<file path="src/rtl/pla_sweep_pkg.sv">
// rtl/pla_sweep_pkg.sv - shared types and defaults for the PLA sweep controller
// Contents: sweep FSM state encoding, default MISR polynomial and seed.
package pla_sweep_pkg;

  typedef enum logic [1:0] {
    ST_IDLE   = 2'd0,
    ST_SETTLE = 2'd1,
    ST_SAMPLE = 2'd2,
    ST_DONE   = 2'd3
  } state_t;

  localparam logic [15:0] SIG_POLY_DEF = 16'h1021;
  localparam logic [15:0] SIG_SEED_DEF = 16'hFFFF;

endpackage

</file>
<file path="src/rtl/pla_sweep_ctrl_if.sv">
// rtl/pla_sweep_ctrl_if.sv - control/result bundle between sweep controller and harness
// Signals:
//   start, abort       harness -> ctrl  sweep control levels
//   vec_o              ctrl -> harness  vector driven onto both function instances
//   dut_y_i, ref_y_i   harness -> ctrl  DUT and golden function outputs
//   busy, done         ctrl -> harness  sweep status
//   onset_cnt, mismatch_cnt, first_mm_vec, first_mm_valid, signature
//                      ctrl -> harness  accumulated results
// Modports: master = harness side, slave = controller side.
interface pla_sweep_ctrl_if #(
  parameter int N_IN  = 9,
  parameter int SIG_W = 16
) ();

  logic              start;
  logic              abort;
  logic [N_IN-1:0]   vec_o;
  logic              dut_y_i;
  logic              ref_y_i;
  logic              busy;
  logic              done;
  logic [N_IN:0]     onset_cnt;
  logic [N_IN:0]     mismatch_cnt;
  logic [N_IN-1:0]   first_mm_vec;
  logic              first_mm_valid;
  logic [SIG_W-1:0]  signature;

  modport master (
    output start, abort, dut_y_i, ref_y_i,
    input  vec_o, busy, done, onset_cnt, mismatch_cnt,
           first_mm_vec, first_mm_valid, signature
  );

  modport slave (
    input  start, abort, dut_y_i, ref_y_i,
    output vec_o, busy, done, onset_cnt, mismatch_cnt,
           first_mm_vec, first_mm_valid, signature
  );

endinterface

</file>
<file path="src/rtl/pla_misr.sv">
// rtl/pla_misr.sv - single-input signature register over the DUT function output
// Ports:
//   clk, rst_n  clock, asynchronous active-low reset (loads SIG_SEED)
//   clear       load SIG_SEED (wins over enable)
//   enable      shift one bit of data_in into the signature
//   data_in     serial input bit, folded into bit 0
//   sig_out     current signature
module pla_misr
  import pla_sweep_pkg::*;
#(
  parameter int               SIG_W    = 16,
  parameter logic [SIG_W-1:0] SIG_POLY = SIG_W'(SIG_POLY_DEF),
  parameter logic [SIG_W-1:0] SIG_SEED = SIG_W'(SIG_SEED_DEF)
) (
  input  logic             clk,
  input  logic             rst_n,
  input  logic             clear,
  input  logic             enable,
  input  logic             data_in,
  output logic [SIG_W-1:0] sig_out
);

  logic [SIG_W-1:0] sig_q;
  logic [SIG_W-1:0] sig_nxt;

  // Galois-style step: shift left, fold the polynomial when the MSB falls
  // out, then fold the new data bit into bit 0.
  always_comb begin
    sig_nxt = {sig_q[SIG_W-2:0], 1'b0}
            ^ (sig_q[SIG_W-1] ? SIG_POLY : '0)
            ^ {{(SIG_W-1){1'b0}}, data_in};
  end

  always_ff @(posedge clk or negedge rst_n) begin
    if (!rst_n) begin
      sig_q <= SIG_SEED;
    end else if (clear) begin
      sig_q <= SIG_SEED;
    end else if (enable) begin
      sig_q <= sig_nxt;
    end
  end

  assign sig_out = sig_q;

endmodule

</file>
<file path="src/rtl/pla_sweep_ctrl.sv">
// rtl/pla_sweep_ctrl.sv - exhaustive input sweep and equivalence accumulator for PLA functions
// Ports:
//   clk    rising-edge clock
//   rst_n  asynchronous active-low reset
//   bus    pla_sweep_ctrl_if.slave: start/abort in, vec_o out, dut_y_i/ref_y_i in,
//          busy/done and onset/mismatch/first-mismatch/signature results out
// Each vector is held for SETTLE cycles in SETTLE, then sampled for one cycle
// in SAMPLE, giving SETTLE+1 cycles per vector over all 2^N_IN vectors.
module pla_sweep_ctrl
  import pla_sweep_pkg::*;
#(
  parameter int               N_IN     = 9,
  parameter int               SETTLE   = 1,
  parameter int               SIG_W    = 16,
  parameter logic [SIG_W-1:0] SIG_POLY = SIG_W'(SIG_POLY_DEF),
  parameter logic [SIG_W-1:0] SIG_SEED = SIG_W'(SIG_SEED_DEF)
) (
  input logic              clk,
  input logic              rst_n,
  pla_sweep_ctrl_if.slave  bus
);

  localparam int         CW        = N_IN + 1;
  localparam logic [3:0] WAIT_LOAD = 4'(SETTLE - 1);

  state_t           state;
  state_t           state_nxt;
  logic [3:0]       wait_cnt;
  logic [N_IN-1:0]  vec_q;
  logic [CW-1:0]    onset_q;
  logic [CW-1:0]    mm_q;
  logic [N_IN-1:0]  first_q;
  logic             first_valid_q;

  logic             accept;
  logic             sample_en;
  logic             last_vec;
  logic             mismatch;
  logic             busy_c;
  logic             done_c;

  // Start is honoured only from IDLE or DONE and takes priority over abort
  // there; abort only matters while a sweep is in flight.
  assign accept    = ((state == ST_IDLE) || (state == ST_DONE)) && bus.start;
  assign sample_en = (state == ST_SAMPLE) && !bus.abort;
  assign last_vec  = &vec_q;
  assign mismatch  = bus.dut_y_i ^ bus.ref_y_i;

  // State register
  always_ff @(posedge clk or negedge rst_n) begin
    if (!rst_n) begin
      state <= ST_IDLE;
    end else begin
      state <= state_nxt;
    end
  end

  // Next-state logic
  always_comb begin
    state_nxt = state;
    case (state)
      ST_IDLE, ST_DONE: begin
        if (bus.start) state_nxt = ST_SETTLE;
      end
      ST_SETTLE: begin
        if (bus.abort)          state_nxt = ST_IDLE;
        else if (wait_cnt == 0) state_nxt = ST_SAMPLE;
      end
      ST_SAMPLE: begin
        if (bus.abort)     state_nxt = ST_IDLE;
        else if (last_vec) state_nxt = ST_DONE;
        else               state_nxt = ST_SETTLE;
      end
      default: state_nxt = ST_IDLE;
    endcase
  end

  // Output decode
  always_comb begin
    busy_c = 1'b0;
    done_c = 1'b0;
    case (state)
      ST_SETTLE, ST_SAMPLE: busy_c = 1'b1;
      ST_DONE:              done_c = 1'b1;
      default:              ;
    endcase
  end

  // Vector, wait counter and accumulators
  always_ff @(posedge clk or negedge rst_n) begin
    if (!rst_n) begin
      wait_cnt      <= '0;
      vec_q         <= '0;
      onset_q       <= '0;
      mm_q          <= '0;
      first_q       <= '0;
      first_valid_q <= 1'b0;
    end else if (accept) begin
      wait_cnt      <= WAIT_LOAD;
      vec_q         <= '0;
      onset_q       <= '0;
      mm_q          <= '0;
      first_q       <= '0;
      first_valid_q <= 1'b0;
    end else if ((state == ST_SETTLE) && !bus.abort) begin
      if (wait_cnt != 0) wait_cnt <= wait_cnt - 4'd1;
    end else if (sample_en) begin
      onset_q <= onset_q + CW'(bus.dut_y_i);
      if (mismatch) begin
        mm_q <= mm_q + CW'(1);
        if (!first_valid_q) begin
          first_q       <= vec_q;
          first_valid_q <= 1'b1;
        end
      end
      // The all-ones vector is the last one; vec_o stays on it in DONE.
      if (!last_vec) begin
        vec_q    <= vec_q + N_IN'(1);
        wait_cnt <= WAIT_LOAD;
      end
    end
  end

  pla_misr #(
    .SIG_W    (SIG_W),
    .SIG_POLY (SIG_POLY),
    .SIG_SEED (SIG_SEED)
  ) u_misr (
    .clk     (clk),
    .rst_n   (rst_n),
    .clear   (accept),
    .enable  (sample_en),
    .data_in (bus.dut_y_i),
    .sig_out (bus.signature)
  );

  assign bus.vec_o          = vec_q;
  assign bus.busy           = busy_c;
  assign bus.done           = done_c;
  assign bus.onset_cnt      = onset_q;
  assign bus.mismatch_cnt   = mm_q;
  assign bus.first_mm_vec   = first_q;
  assign bus.first_mm_valid = first_valid_q;

endmodule
</file>
<file path="src/flat_wrapper.sv">
// flat-port wrapper written by rule: the top's interface ports become plain ports
module pla_sweep_ctrl_flat import pla_sweep_pkg::*;
#(
  parameter int               N_IN     = 9,
  parameter int               SETTLE   = 1,
  parameter int               SIG_W    = 16,
  parameter logic [SIG_W-1:0] SIG_POLY = SIG_W'(SIG_POLY_DEF),
  parameter logic [SIG_W-1:0] SIG_SEED = SIG_W'(SIG_SEED_DEF)
)
  (clk, rst_n, bus_start, bus_abort, bus_dut_y_i, bus_ref_y_i, bus_vec_o, bus_busy, bus_done, bus_onset_cnt, bus_mismatch_cnt, bus_first_mm_vec, bus_first_mm_valid, bus_signature);
  pla_sweep_ctrl_if #(.N_IN(N_IN), .SIG_W(SIG_W)) bus_i ();
  input logic clk;
  input logic rst_n;
  input wire logic [$bits(bus_i.start)-1:0] bus_start;
  input wire logic [$bits(bus_i.abort)-1:0] bus_abort;
  input wire logic [$bits(bus_i.dut_y_i)-1:0] bus_dut_y_i;
  input wire logic [$bits(bus_i.ref_y_i)-1:0] bus_ref_y_i;
  output wire logic [$bits(bus_i.vec_o)-1:0] bus_vec_o;
  output wire logic [$bits(bus_i.busy)-1:0] bus_busy;
  output wire logic [$bits(bus_i.done)-1:0] bus_done;
  output wire logic [$bits(bus_i.onset_cnt)-1:0] bus_onset_cnt;
  output wire logic [$bits(bus_i.mismatch_cnt)-1:0] bus_mismatch_cnt;
  output wire logic [$bits(bus_i.first_mm_vec)-1:0] bus_first_mm_vec;
  output wire logic [$bits(bus_i.first_mm_valid)-1:0] bus_first_mm_valid;
  output wire logic [$bits(bus_i.signature)-1:0] bus_signature;
  assign bus_i.start = bus_start;
  assign bus_i.abort = bus_abort;
  assign bus_i.dut_y_i = bus_dut_y_i;
  assign bus_i.ref_y_i = bus_ref_y_i;
  assign bus_vec_o = bus_i.vec_o;
  assign bus_busy = bus_i.busy;
  assign bus_done = bus_i.done;
  assign bus_onset_cnt = bus_i.onset_cnt;
  assign bus_mismatch_cnt = bus_i.mismatch_cnt;
  assign bus_first_mm_vec = bus_i.first_mm_vec;
  assign bus_first_mm_valid = bus_i.first_mm_valid;
  assign bus_signature = bus_i.signature;
  pla_sweep_ctrl #(.N_IN(N_IN), .SETTLE(SETTLE), .SIG_W(SIG_W), .SIG_POLY(SIG_POLY), .SIG_SEED(SIG_SEED)) u_core (.clk(clk), .rst_n(rst_n), .bus(bus_i));
endmodule
</file>
<file path="config.mk">
export PLATFORM = asap7
export DESIGN_NAME = pla_sweep_ctrl_flat
export DESIGN_NICKNAME = d
export VERILOG_FILES = /design/src/rtl/pla_sweep_pkg.sv /design/src/rtl/pla_sweep_ctrl_if.sv /design/src/rtl/pla_misr.sv /design/src/rtl/pla_sweep_ctrl.sv /design/src/flat_wrapper.sv
export SDC_FILE = /design/constraint.sdc
export NUM_CORES = 1
export LEC_CHECK = 0
export CAP_MARGIN = 30
export CORE_UTILIZATION = 50
export CORNER = TC
export DETAILED_ROUTE_END_ITERATION = 12
export DONT_BUFFER_PORTS = 1
export PLACE_DENSITY = 0.71
export SETUP_SLACK_MARGIN = 30.0
export SLEW_MARGIN = 10
export SYNTH_ARGS = -nofsm -noshare
export SYNTH_HDL_FRONTEND = slang
export SYNTH_HIERARCHICAL = 1
export SYNTH_MINIMUM_KEEP_SIZE = 0
export SYNTH_SLANG_ARGS = --single-unit
</file>
<file path="constraint.sdc">
# times in ps, capacitances in fF
create_clock -name clk -period 540 [get_ports clk]
set_input_delay 0 -clock clk [delete_from_list [all_inputs] [get_ports clk]]
set_output_delay 0 -clock clk [all_outputs]
set_load 5 [all_outputs]
</file>
==> results of run 1 <==
[layout by cell type, fill, tap and decap left out]
cell          n
BUFx2        29
OA211x2       7
DFFASRHQNx1  61
AO21x1       28
AND3x2        1
BUFx8         4
BUFx3         1
XOR2x2        2
AO221x1       1
OR2x6         1
OR4x1         4
OAI21x1      10
INVx3         3
NAND2x1      22
INVx1        65
INVx2         2
AND4x1        1
OR5x1         4
AO32x1        3
OAI22x1       9
AND3x1       18
XNOR2x2       7
NOR2x1        6
AOI21x1       2
BUFx10        2
OR3x1        21
OR2x2         7
NOR3x1        1
TIEHIx1      61
XNOR2x1       4
AND2x4        7
AND2x2       18
OA21x2        8
[metal layers]
metal / part of all wire / vias up / routed length (um) / GRT usage
M5: 0.047 / 0 / 40 / 0.0315
M6: 0 / 0 / 0 / 0
M7: 0 / - / 0 / 0
M2: 0.36 / 1758 / 308 / 0.168
M1: - / 1175 / - / -
M3: 0.48 / 181 / 410 / 0.153
M4: 0.11 / 46 / 94 / 0.0322
[how the worst min path moves through the flow]
| stage | startpoint | endpoint | slack (ps) | cells past startpoint |
|---|---|---|---|---|
| floorplan | rst_n | u_core/u_misr/sig_out[0] | -27 | 0 |
| global placement | rst_n | u_core/u_misr/sig_out[3] | -22 | 0 |
| detailed placement | rst_n | u_core/u_misr/sig_out[2] | -23 | 0 |
| CTS | bus_ref_y_i | u_core/bus.first_mm_valid | 2 | 4 |
| global route | bus_dut_y_i | u_core/u_misr/sig_out[0] | 0.7 | 4 |
| finish | bus_ref_y_i | u_core/bus.first_mm_valid | 3 | 4 |
[sequential cells by signal (all words and copies together), names as in the netlist]
signal	count
u_core/bus.first_mm_valid	1
u_core/state	2
u_core/bus.mismatch_cnt	10
u_core/u_misr/sig_out	16
u_core/bus.vec_o	9
u_core/wait_cnt	4
u_core/bus.onset_cnt	10
u_core/bus.first_mm_vec	9
[cell families (layout without fill, tap and decap cells)]
logic type,Yosys count,count (layout),synth area share
simple gates,111,111,0.221
buf+inv,79,106,0.0904
compound gates,68,68,0.154
flops,61,61,0.488
xor+xnor,13,13,0.0452
other cells,2,61,0.00185
[stage by stage]
stage          cell area, um2  utilization
2_1_floorplan            50.0            -
3_3_place_gp             50.9        0.557
3_5_place_dp             50.9        0.557
4_1_cts                  54.2        0.594
5_1_grt                  54.2        0.594
6_report                 54.2        0.594
[final cells by class]
cell class / instances / area share
well taps: 70 / 0.0376
clock buffers: 14 / 0.0274
clock inverters: 2 / 0.00269
repair buffers: 22 / 0.0336
multi-input cells: 192 / 0.367
inverters: 68 / 0.0559
flip-flops and latches: 61 / 0.426
tie cells: 61 / 0.0492
[power groups by stage]
stage	combinational, mW	clock [mW]	sequential, mW
2_1_floorplan	0.157	0	0.135
3_3_place_gp	0.154	0	0.143
3_5_place_dp	0.154	0	0.143
4_1_cts	0.167	0.0965	0.140
5_1_grt	0.175	0.101	0.142
6_report	0.167	0.0961	0.141
[worst register-to-register path: stages (launching register included)]
cell	delay, ps
DFFASRHQNx1	108
XNOR2x1	46
NAND2x1	14
BUFx3	38
INVx2	34
INVx1	67
NAND2x1	40
OA21x2	30
==> run metrics, run 1 <==
Data required, critical path around 590 ps; largest net degree at the start of global routing 62; TritonCTS clock tree built; HPWL after DPL 594 um; synth cell count leaders INVx1 (65), DFFASRHQNx1 (61), AO21x1 (28), NAND2x1 (22), OR3x1 (21); Fill cells a little over 500; number of library cell types mapped by synthesis 33; Area growth syn-to-layout 14.4%; class of the worst hold path input port to register; Worst-Skew Late Latency between 60 and 70 ps; worst slew pin tran 181 ps; CP endpoint kind register; Ant. Diodes 0; Wirelength per Cell 1.74 um; chip height around 12 um; final setup vio count 0; R2R setup slack 151 ps; Root Driver BUFx2; final hold slack 2.87 ps; largest area contributor in the netlist DFFASRHQNx1; max_cap viols 0; Synth area leaders DFFASRHQNx1 (49%), INVx1 (6.0%), AO21x1 (5.2%); Post-Syn Area 47.4 um2; Clock Pin Slew Worst Setup and Hold Paths a little over 30 ps; Clock Power Share 0.238; sequential area share after synthesis 0.488; Placement Setup Slack 158 ps; vias in the first global route between 2000 and 3000; CP Max Fanout 26; Longest Clk Path Bufs 2; num rows 35; total power 404 uW; Critical Path AT 438 ps; total gr overflow 0; CTS Buf Count 9; internal power 221 uW; Final period util 0.721; critical path launch point type register; Final min period 389 ps; number of synthesized register bits 61; Placer Congestion 0.553; sequential power share 0.349; Final Instance Count excl. Fillers a little under 500; ratio of cells with drive above 1 in the final layout 0.236; most common cell in the netlist INVx1; # IOs 63; Yosys warnings 34; vias per cell about 6.4; Buffers on Ports 0; Setup TNS 0 ps; post-CTS setup buffers 0; CP bufs+invs 3; DR pass1 iterations 4; CP Depth 7; top-area cell type share of the netlist area 0.488; Vias 3160; Worst VDD drop 2430 uV; Starting Density 0.519; switch share 0.452; power per cell area 7440 nW/um2; async set-reset flop share out of synthesis 1.00; Post-Syn Instances between 300 and 400; total number of H-tree levels 3; die area around 140 um2; Total GRT Usage 0.0778; unrepaired setup endpoints after global routing false; CORE AREA 91.3 um2; worst setup margin approximately 150 ps; crit-path max cell delay about 110 ps; sequential cell area 23.1 um2; Slew Limit Fails 0; outcome completed; Achievable Freq 2.57 GHz; reg-to-reg startpoint u_core/state[1]; Avg Cell Area, Syn 0.142 um2; Antenna Nets Post-Route 0; clock sinks 61; # hold bufs at CTS 21; Worst setup endpoint u_core/u_misr/sig_out[12]; Worst R2R Path Depth 7; Routed WL 854 um; P_sw ~180 uW; Die W 11.7 um; Total Nets Final between 400 and 500; CP Class register to register; Cell Chain, Critical Path XNOR2x1 -> NAND2x1 -> BUFx3 -> INVx2 -> INVx1 -> NAND2x1 -> OA21x2; CP Launch Point u_core/state[1]; delay-heaviest family, CP buffers and inverters; Slew HR 0.435; multi-input combinational cell area 19.9 um2; cell mode on critical path NAND2x1; Iter 0 DRT Violations 105; DRC viols 0; Clock Skew slightly below 6 ps; logic gate share of total power 0.413; placed insts 453; dominant synthesized flop cell DFFASRHQNx1; Slowest-stage cell, CP DFFASRHQNx1; r2r endpoint u_core/u_misr/sig_out[12]; Leak Pwr approximately 40 nW; first-pass GRT wire length 1380 um; Hold Vio Cnt, Final 0
Note: power is estimated with default switching activity, not from simulation.
==> inputs of run 2 (changes only) <==
==> constraint.sdc (replaced) <==
# times in ps, capacitances in fF
create_clock -name clk -period 370 [get_ports clk]
set_input_delay 0 -clock clk [delete_from_list [all_inputs] [get_ports clk]]
set_output_delay 0 -clock clk [all_outputs]
set_load 5 [all_outputs]
==> run metrics, run 2 (synthesis results as in run 1) <==
outcome completed; HPWL after DPL 611 um; # IOs 63; Total GRT Usage 0.0788; worst slew pin tran 153 ps; DRC viols 0; Leak Pwr 39.7 nW; origin of the worst min-delay path bus_ref_y_i; Ant. Diodes 0; CP endpoint kind register; most common cell after layout, fill and taps aside INVx1; r2r endpoint u_core/u_misr/sig_out[12]; Slew HR 0.523; largest net degree at the start of global routing between 60 and 70; Starting Density 0.519; unrepaired setup endpoints after global routing false; cell area after layout 54.2 um2; chip height 11.7 um; Critical Path AT 365 ps; Final min period 322 ps; Worst R2R Path Depth 7; Data required, critical path approximately 410 ps; Worst-Skew Late Latency 62 ps; Wirelength per Cell 1.73 um; Setup TNS 0 ps; placed insts about 460; Placer Congestion 0.554; first-pass GRT wire length 1400 um; Largest register FFs 16; Clock Skew between 5 and 6 ps; reg-to-reg startpoint u_core/state[1]; total gr overflow 0; final setup vio count 0; Slew Limit Fails 0; CP Class register to register; most frequent cells in the layout INVx1 (65), DFFASRHQNx1 (61), TIEHIx1 (61), BUFx2 (28), AO21x1 (28); Clock Pin Slew Worst Setup and Hold Paths between 30 and 40 ps; critical path launch point type register; max_cap viols 0; R2R setup slack a little under 50 ps; Routed WL roughly 850 um; Hold Vio Cnt, Final 0; Final Instance Count excl. Fillers ~490; Longest Clk Path Bufs 2; Area growth syn-to-layout 14.2%; Final period util 0.870; total number of H-tree levels 3; ratio of cells with drive above 1 in the final layout 0.238; Antenna Nets Post-Route 0; die area 138 um2; CORE AREA 91.3 um2; vias in the first global route 2970; Root Driver BUFx2; Die W 11.7 um; vias per cell around 6.4; hold path cells 4; CTS Buf Count 9; Area after DPL 51.1 um2; Iter 0 DRT Violations 100; Worst VDD drop 3580 uV; worst setup margin roughly 48 ps; power per cell area 10600 nW/um2; Total Nets Final roughly 420; Achievable Freq 3.11 GHz; final hold slack 3.68 ps; class of the worst hold path input port to register; Buffers on Ports 0; WHS Endpoint u_core/bus.first_mm_valid; DR pass1 iterations 2; num rows 35; Placement Setup Slack 56.8 ps; clock sinks approximately 60; Fill cells 521; TritonCTS clock tree built; CP Max Fanout 14; Vias around 3100
[run 2: layer usage]
layer	vias to the layer above	share of wire	wire [um]	global-route usage
M4	40	0.11	92	0.0324
M3	193	0.50	423	0.161
M2	1718	0.35	299	0.168
M7	-	0	0	0
M1	1178	-	-	-
M6	0	0	0	0
M5	0	0.038	32	0.0251
[run 2: layout make-up]
type                       count  area (um2)  area share
clock buffer                  11        1.04      0.0191
multi-input combinational    192        19.9       0.368
timing repair buffer          25        2.08      0.0385
tap                           70        2.04      0.0377
clock inverter                 3       0.248     0.00458
tie                           61        2.67      0.0493
inverter                      68        3.03      0.0560
sequential                    61        23.1       0.427
[run 2: repair_timing]
action / in CTS / in global routing
hold endpoints to repair: 96 / 0
setup buffers: 0 / 0
hold buffers: 21 / 0
[run 2: critical path, stage by stage (launching register included)]
cell         delay [ps]
DFFASRHQNx1          66
BUFx3                34
XNOR2x1              33
NAND2x1              18
INVx2                21
INVx1                61
NAND2x1              40
OA21x2               29
[run 2: through the flow]
| step | util | total power [mW] |
|---|---|---|
| floorplan | - | 0.426 |
| global placement | 0.560 | 0.439 |
| detailed placement | 0.560 | 0.442 |
| CTS | 0.593 | 0.575 |
| global route | 0.593 | 0.596 |
| finish | 0.593 | 0.573 |
[run 2: how the worst max path moves through the flow]
stage	from	end	slack, ps	depth (start not counted)
CTS	u_core/state[1]	u_core/u_misr/sig_out[12]	49	7
finish	u_core/state[1]	u_core/u_misr/sig_out[12]	48	7
floorplan	u_core/state[1]	u_core/u_misr/sig_out[13]	84	7
global route	u_core/state[1]	u_core/u_misr/sig_out[12]	32	7
global placement	u_core/state[1]	u_core/u_misr/sig_out[12]	64	7
detailed placement	u_core/state[1]	u_core/u_misr/sig_out[12]	57	7
[run 2: report_power, final]
| part | internal [mW] | switching (mW) |
|---|---|---|
| Combinational | 0.0856 | 0.173 |
| Clock | 0.0482 | 0.0708 |
| Sequential | 0.172 | 0.0237 |
==> inputs of run 3 (changes only) <==
==> constraint.sdc (replaced) <==
# times in ps, capacitances in fF
create_clock -name clk -period 339 [get_ports clk]
set_input_delay 0 -clock clk [delete_from_list [all_inputs] [get_ports clk]]
set_output_delay 0 -clock clk [all_outputs]
set_load 5 [all_outputs]
==> run metrics, run 3 (synthesis results as in run 1) <==
outcome completed; logic gate share of total power 0.436; sequential power share 0.319; Achievable Freq between 3 and 4 GHz; most frequent cells in the layout INVx1 (65), DFFASRHQNx1 (61), TIEHIx1 (61), BUFx2 (30), AO21x1 (28); M3 Wirelength a little over 400 um; Worst VDD drop between 3000 and 4000 uV; Worst-Skew Late Latency 62 ps; Critical Path AT 343 ps; final setup vio count 0; Fill cells 496; Wirelength per Cell 1.70 um; total gr overflow 0; worst slew pin tran about 120 ps; unrepaired setup endpoints after global routing false; Setup TNS 0 ps; Area after DPL 51.5 um2; Slowest-stage cell, CP OR5x2; total number of H-tree levels 3; Leak Pwr 41.2 nW; P_sw 291 uW; # IOs 63; Placer Congestion 0.558; CP Max Fanout 10; CORE AREA 91.3 um2; Clock Pin Slew Worst Setup and Hold Paths between 30 and 40 ps; internal power 374 uW; HPWL after DPL 608 um; Routed M4 length about 92 um; Cell Chain, Critical Path OR2x6 -> OR5x2 -> OR5x1 -> XNOR2x1 -> AND2x4; Root Driver BUFx2; switch share 0.438; class of the worst hold path input port to register; Vias 3194; Iter 0 DRT Violations 86; cell area after layout 55.1 um2; Starting Density 0.519; Total Nets Final ~430; ratio of cells with drive above 1 in the final layout 0.251; Clock Power Share 0.245; chip height between 10 and 15 um; CP Class register to register; CP Depth 5; Worst R2R Path Depth 5; Final min period 298 ps; Longest Clk Path Bufs 2; DRC viols 0; Die W 11.7 um; max_cap viols 0; Slew Limit Fails 0; Antenna Nets Post-Route 0; Slew HR 0.627; Routed WL 845 um; most common cell after layout, fill and taps aside INVx1; Final period util 0.879; clock sinks between 60 and 70; Buffers on Ports 0; die area 138 um2; DR pass1 iterations 3; first-pass GRT wire length 1400 um; M2 Routed Length between 300 and 400 um; Final Instance Count excl. Fillers 497; largest net degree at the start of global routing 62; Area growth syn-to-layout 16.1%; vias in the first global route between 3000 and 4000; TritonCTS clock tree built; Clock Skew 6.70 ps; critical path launch point type register; num rows 35; CP endpoint kind register; hold path cells 4; Data required, critical path between 300 and 400 ps; Total GRT Usage 0.0785; crit-path max cell delay approximately 76 ps; Largest register FFs 16; placed insts 459; Hold Vio Cnt, Final 0; power per cell area 12100 nW/um2; delay-heaviest family, CP simple AND/OR/NAND/NOR gates; CP bufs+invs 0; CTS Buf Count 9; vias per cell 6.43; Ant. Diodes 0
==> run 3: cell types whose count changed in the layout (fill, tap and decap cells not counted), sizes merged <==
cell and change:
INV -2, BUF +8
==> run 3: final cells by class <==
cell class              count  area (um2)  area share
repair buffers             29        2.48      0.0450
multi-input cells         192        19.9       0.362
well taps                  70        2.04      0.0371
flip-flops and latches     61        23.1       0.420
clock buffers              15        1.69      0.0307
tie cells                  61        2.67      0.0485
clock inverters             1      0.0875     0.00159
inverters                  68        3.03      0.0551
==> run 3: routing by layer <==
| layer | up-vias | track usage | part of all wire |
|---|---|---|---|
| M1 | 1187 | - | - |
| M2 | 1763 | 0.167 | 0.36 |
| M3 | 201 | 0.160 | 0.48 |
| M4 | 43 | 0.0307 | 0.11 |
| M5 | 0 | 0.0290 | 0.041 |
| M6 | 0 | 0 | 0 |
| M7 | - | 0 | 0 |
==> run 3: tightest hold or removal path, stage by stage <==
cell	delay, ps
BUFx2	15
BUFx2	24
XNOR2x2	27
AO21x1	19
==> run 3: path summary, 6_finish.rpt <==
kind | start | slack, ps | endpoint
worst min register to register | u_core/bus.first_mm_vec[2] | 56 | u_core/bus.first_mm_vec[2]
worst max-delay path | u_core/state[1] | 41 | u_core/bus.onset_cnt[9]
max in group asynchronous | rst_n | 271 | u_core/u_misr/sig_out[11]
worst min-delay path | bus_dut_y_i | 4 | u_core/u_misr/sig_out[0]
worst max register to register | u_core/state[1] | 41 | u_core/bus.onset_cnt[9]
min in group asynchronous | rst_n | 8 | u_core/bus.mismatch_cnt[6]
==> run 3: what timing repair did <==
| item | CTS | global route |
|---|---|---|
| hold buffers | 21 | 1 |
| setup endpoints to repair | 0 | 2 |
| endpoints found under the hold margin | 99 | 1 |
| setup buffers | 0 | 0 |
==> run 3: power groups by stage <==
| stage | Combinational [mW] | Clock (mW) | Sequential, mW |
|---|---|---|---|
| after floorplan | 0.250 | 0 | 0.214 |
| after global routing | 0.305 | 0.171 | 0.214 |
| after CTS | 0.290 | 0.164 | 0.212 |
| final | 0.290 | 0.163 | 0.212 |
| after detailed placement | 0.271 | 0 | 0.217 |
| after global placement | 0.269 | 0 | 0.217 |
==> run 3: stage by stage <==
step / utilization / power (mW) / hold slack [ps] / setup WS (ps)
after global placement: 0.563 / 0.486 / -21.8 / 41.0
after floorplan: - / 0.464 / -26.7 / 53.1
final: 0.603 / 0.665 / 3.69 / 41.1
after global routing: 0.603 / 0.689 / 0.341 / 30.7
after CTS: 0.602 / 0.666 / 1.45 / 34.6
after detailed placement: 0.563 / 0.488 / -23.2 / 41.3
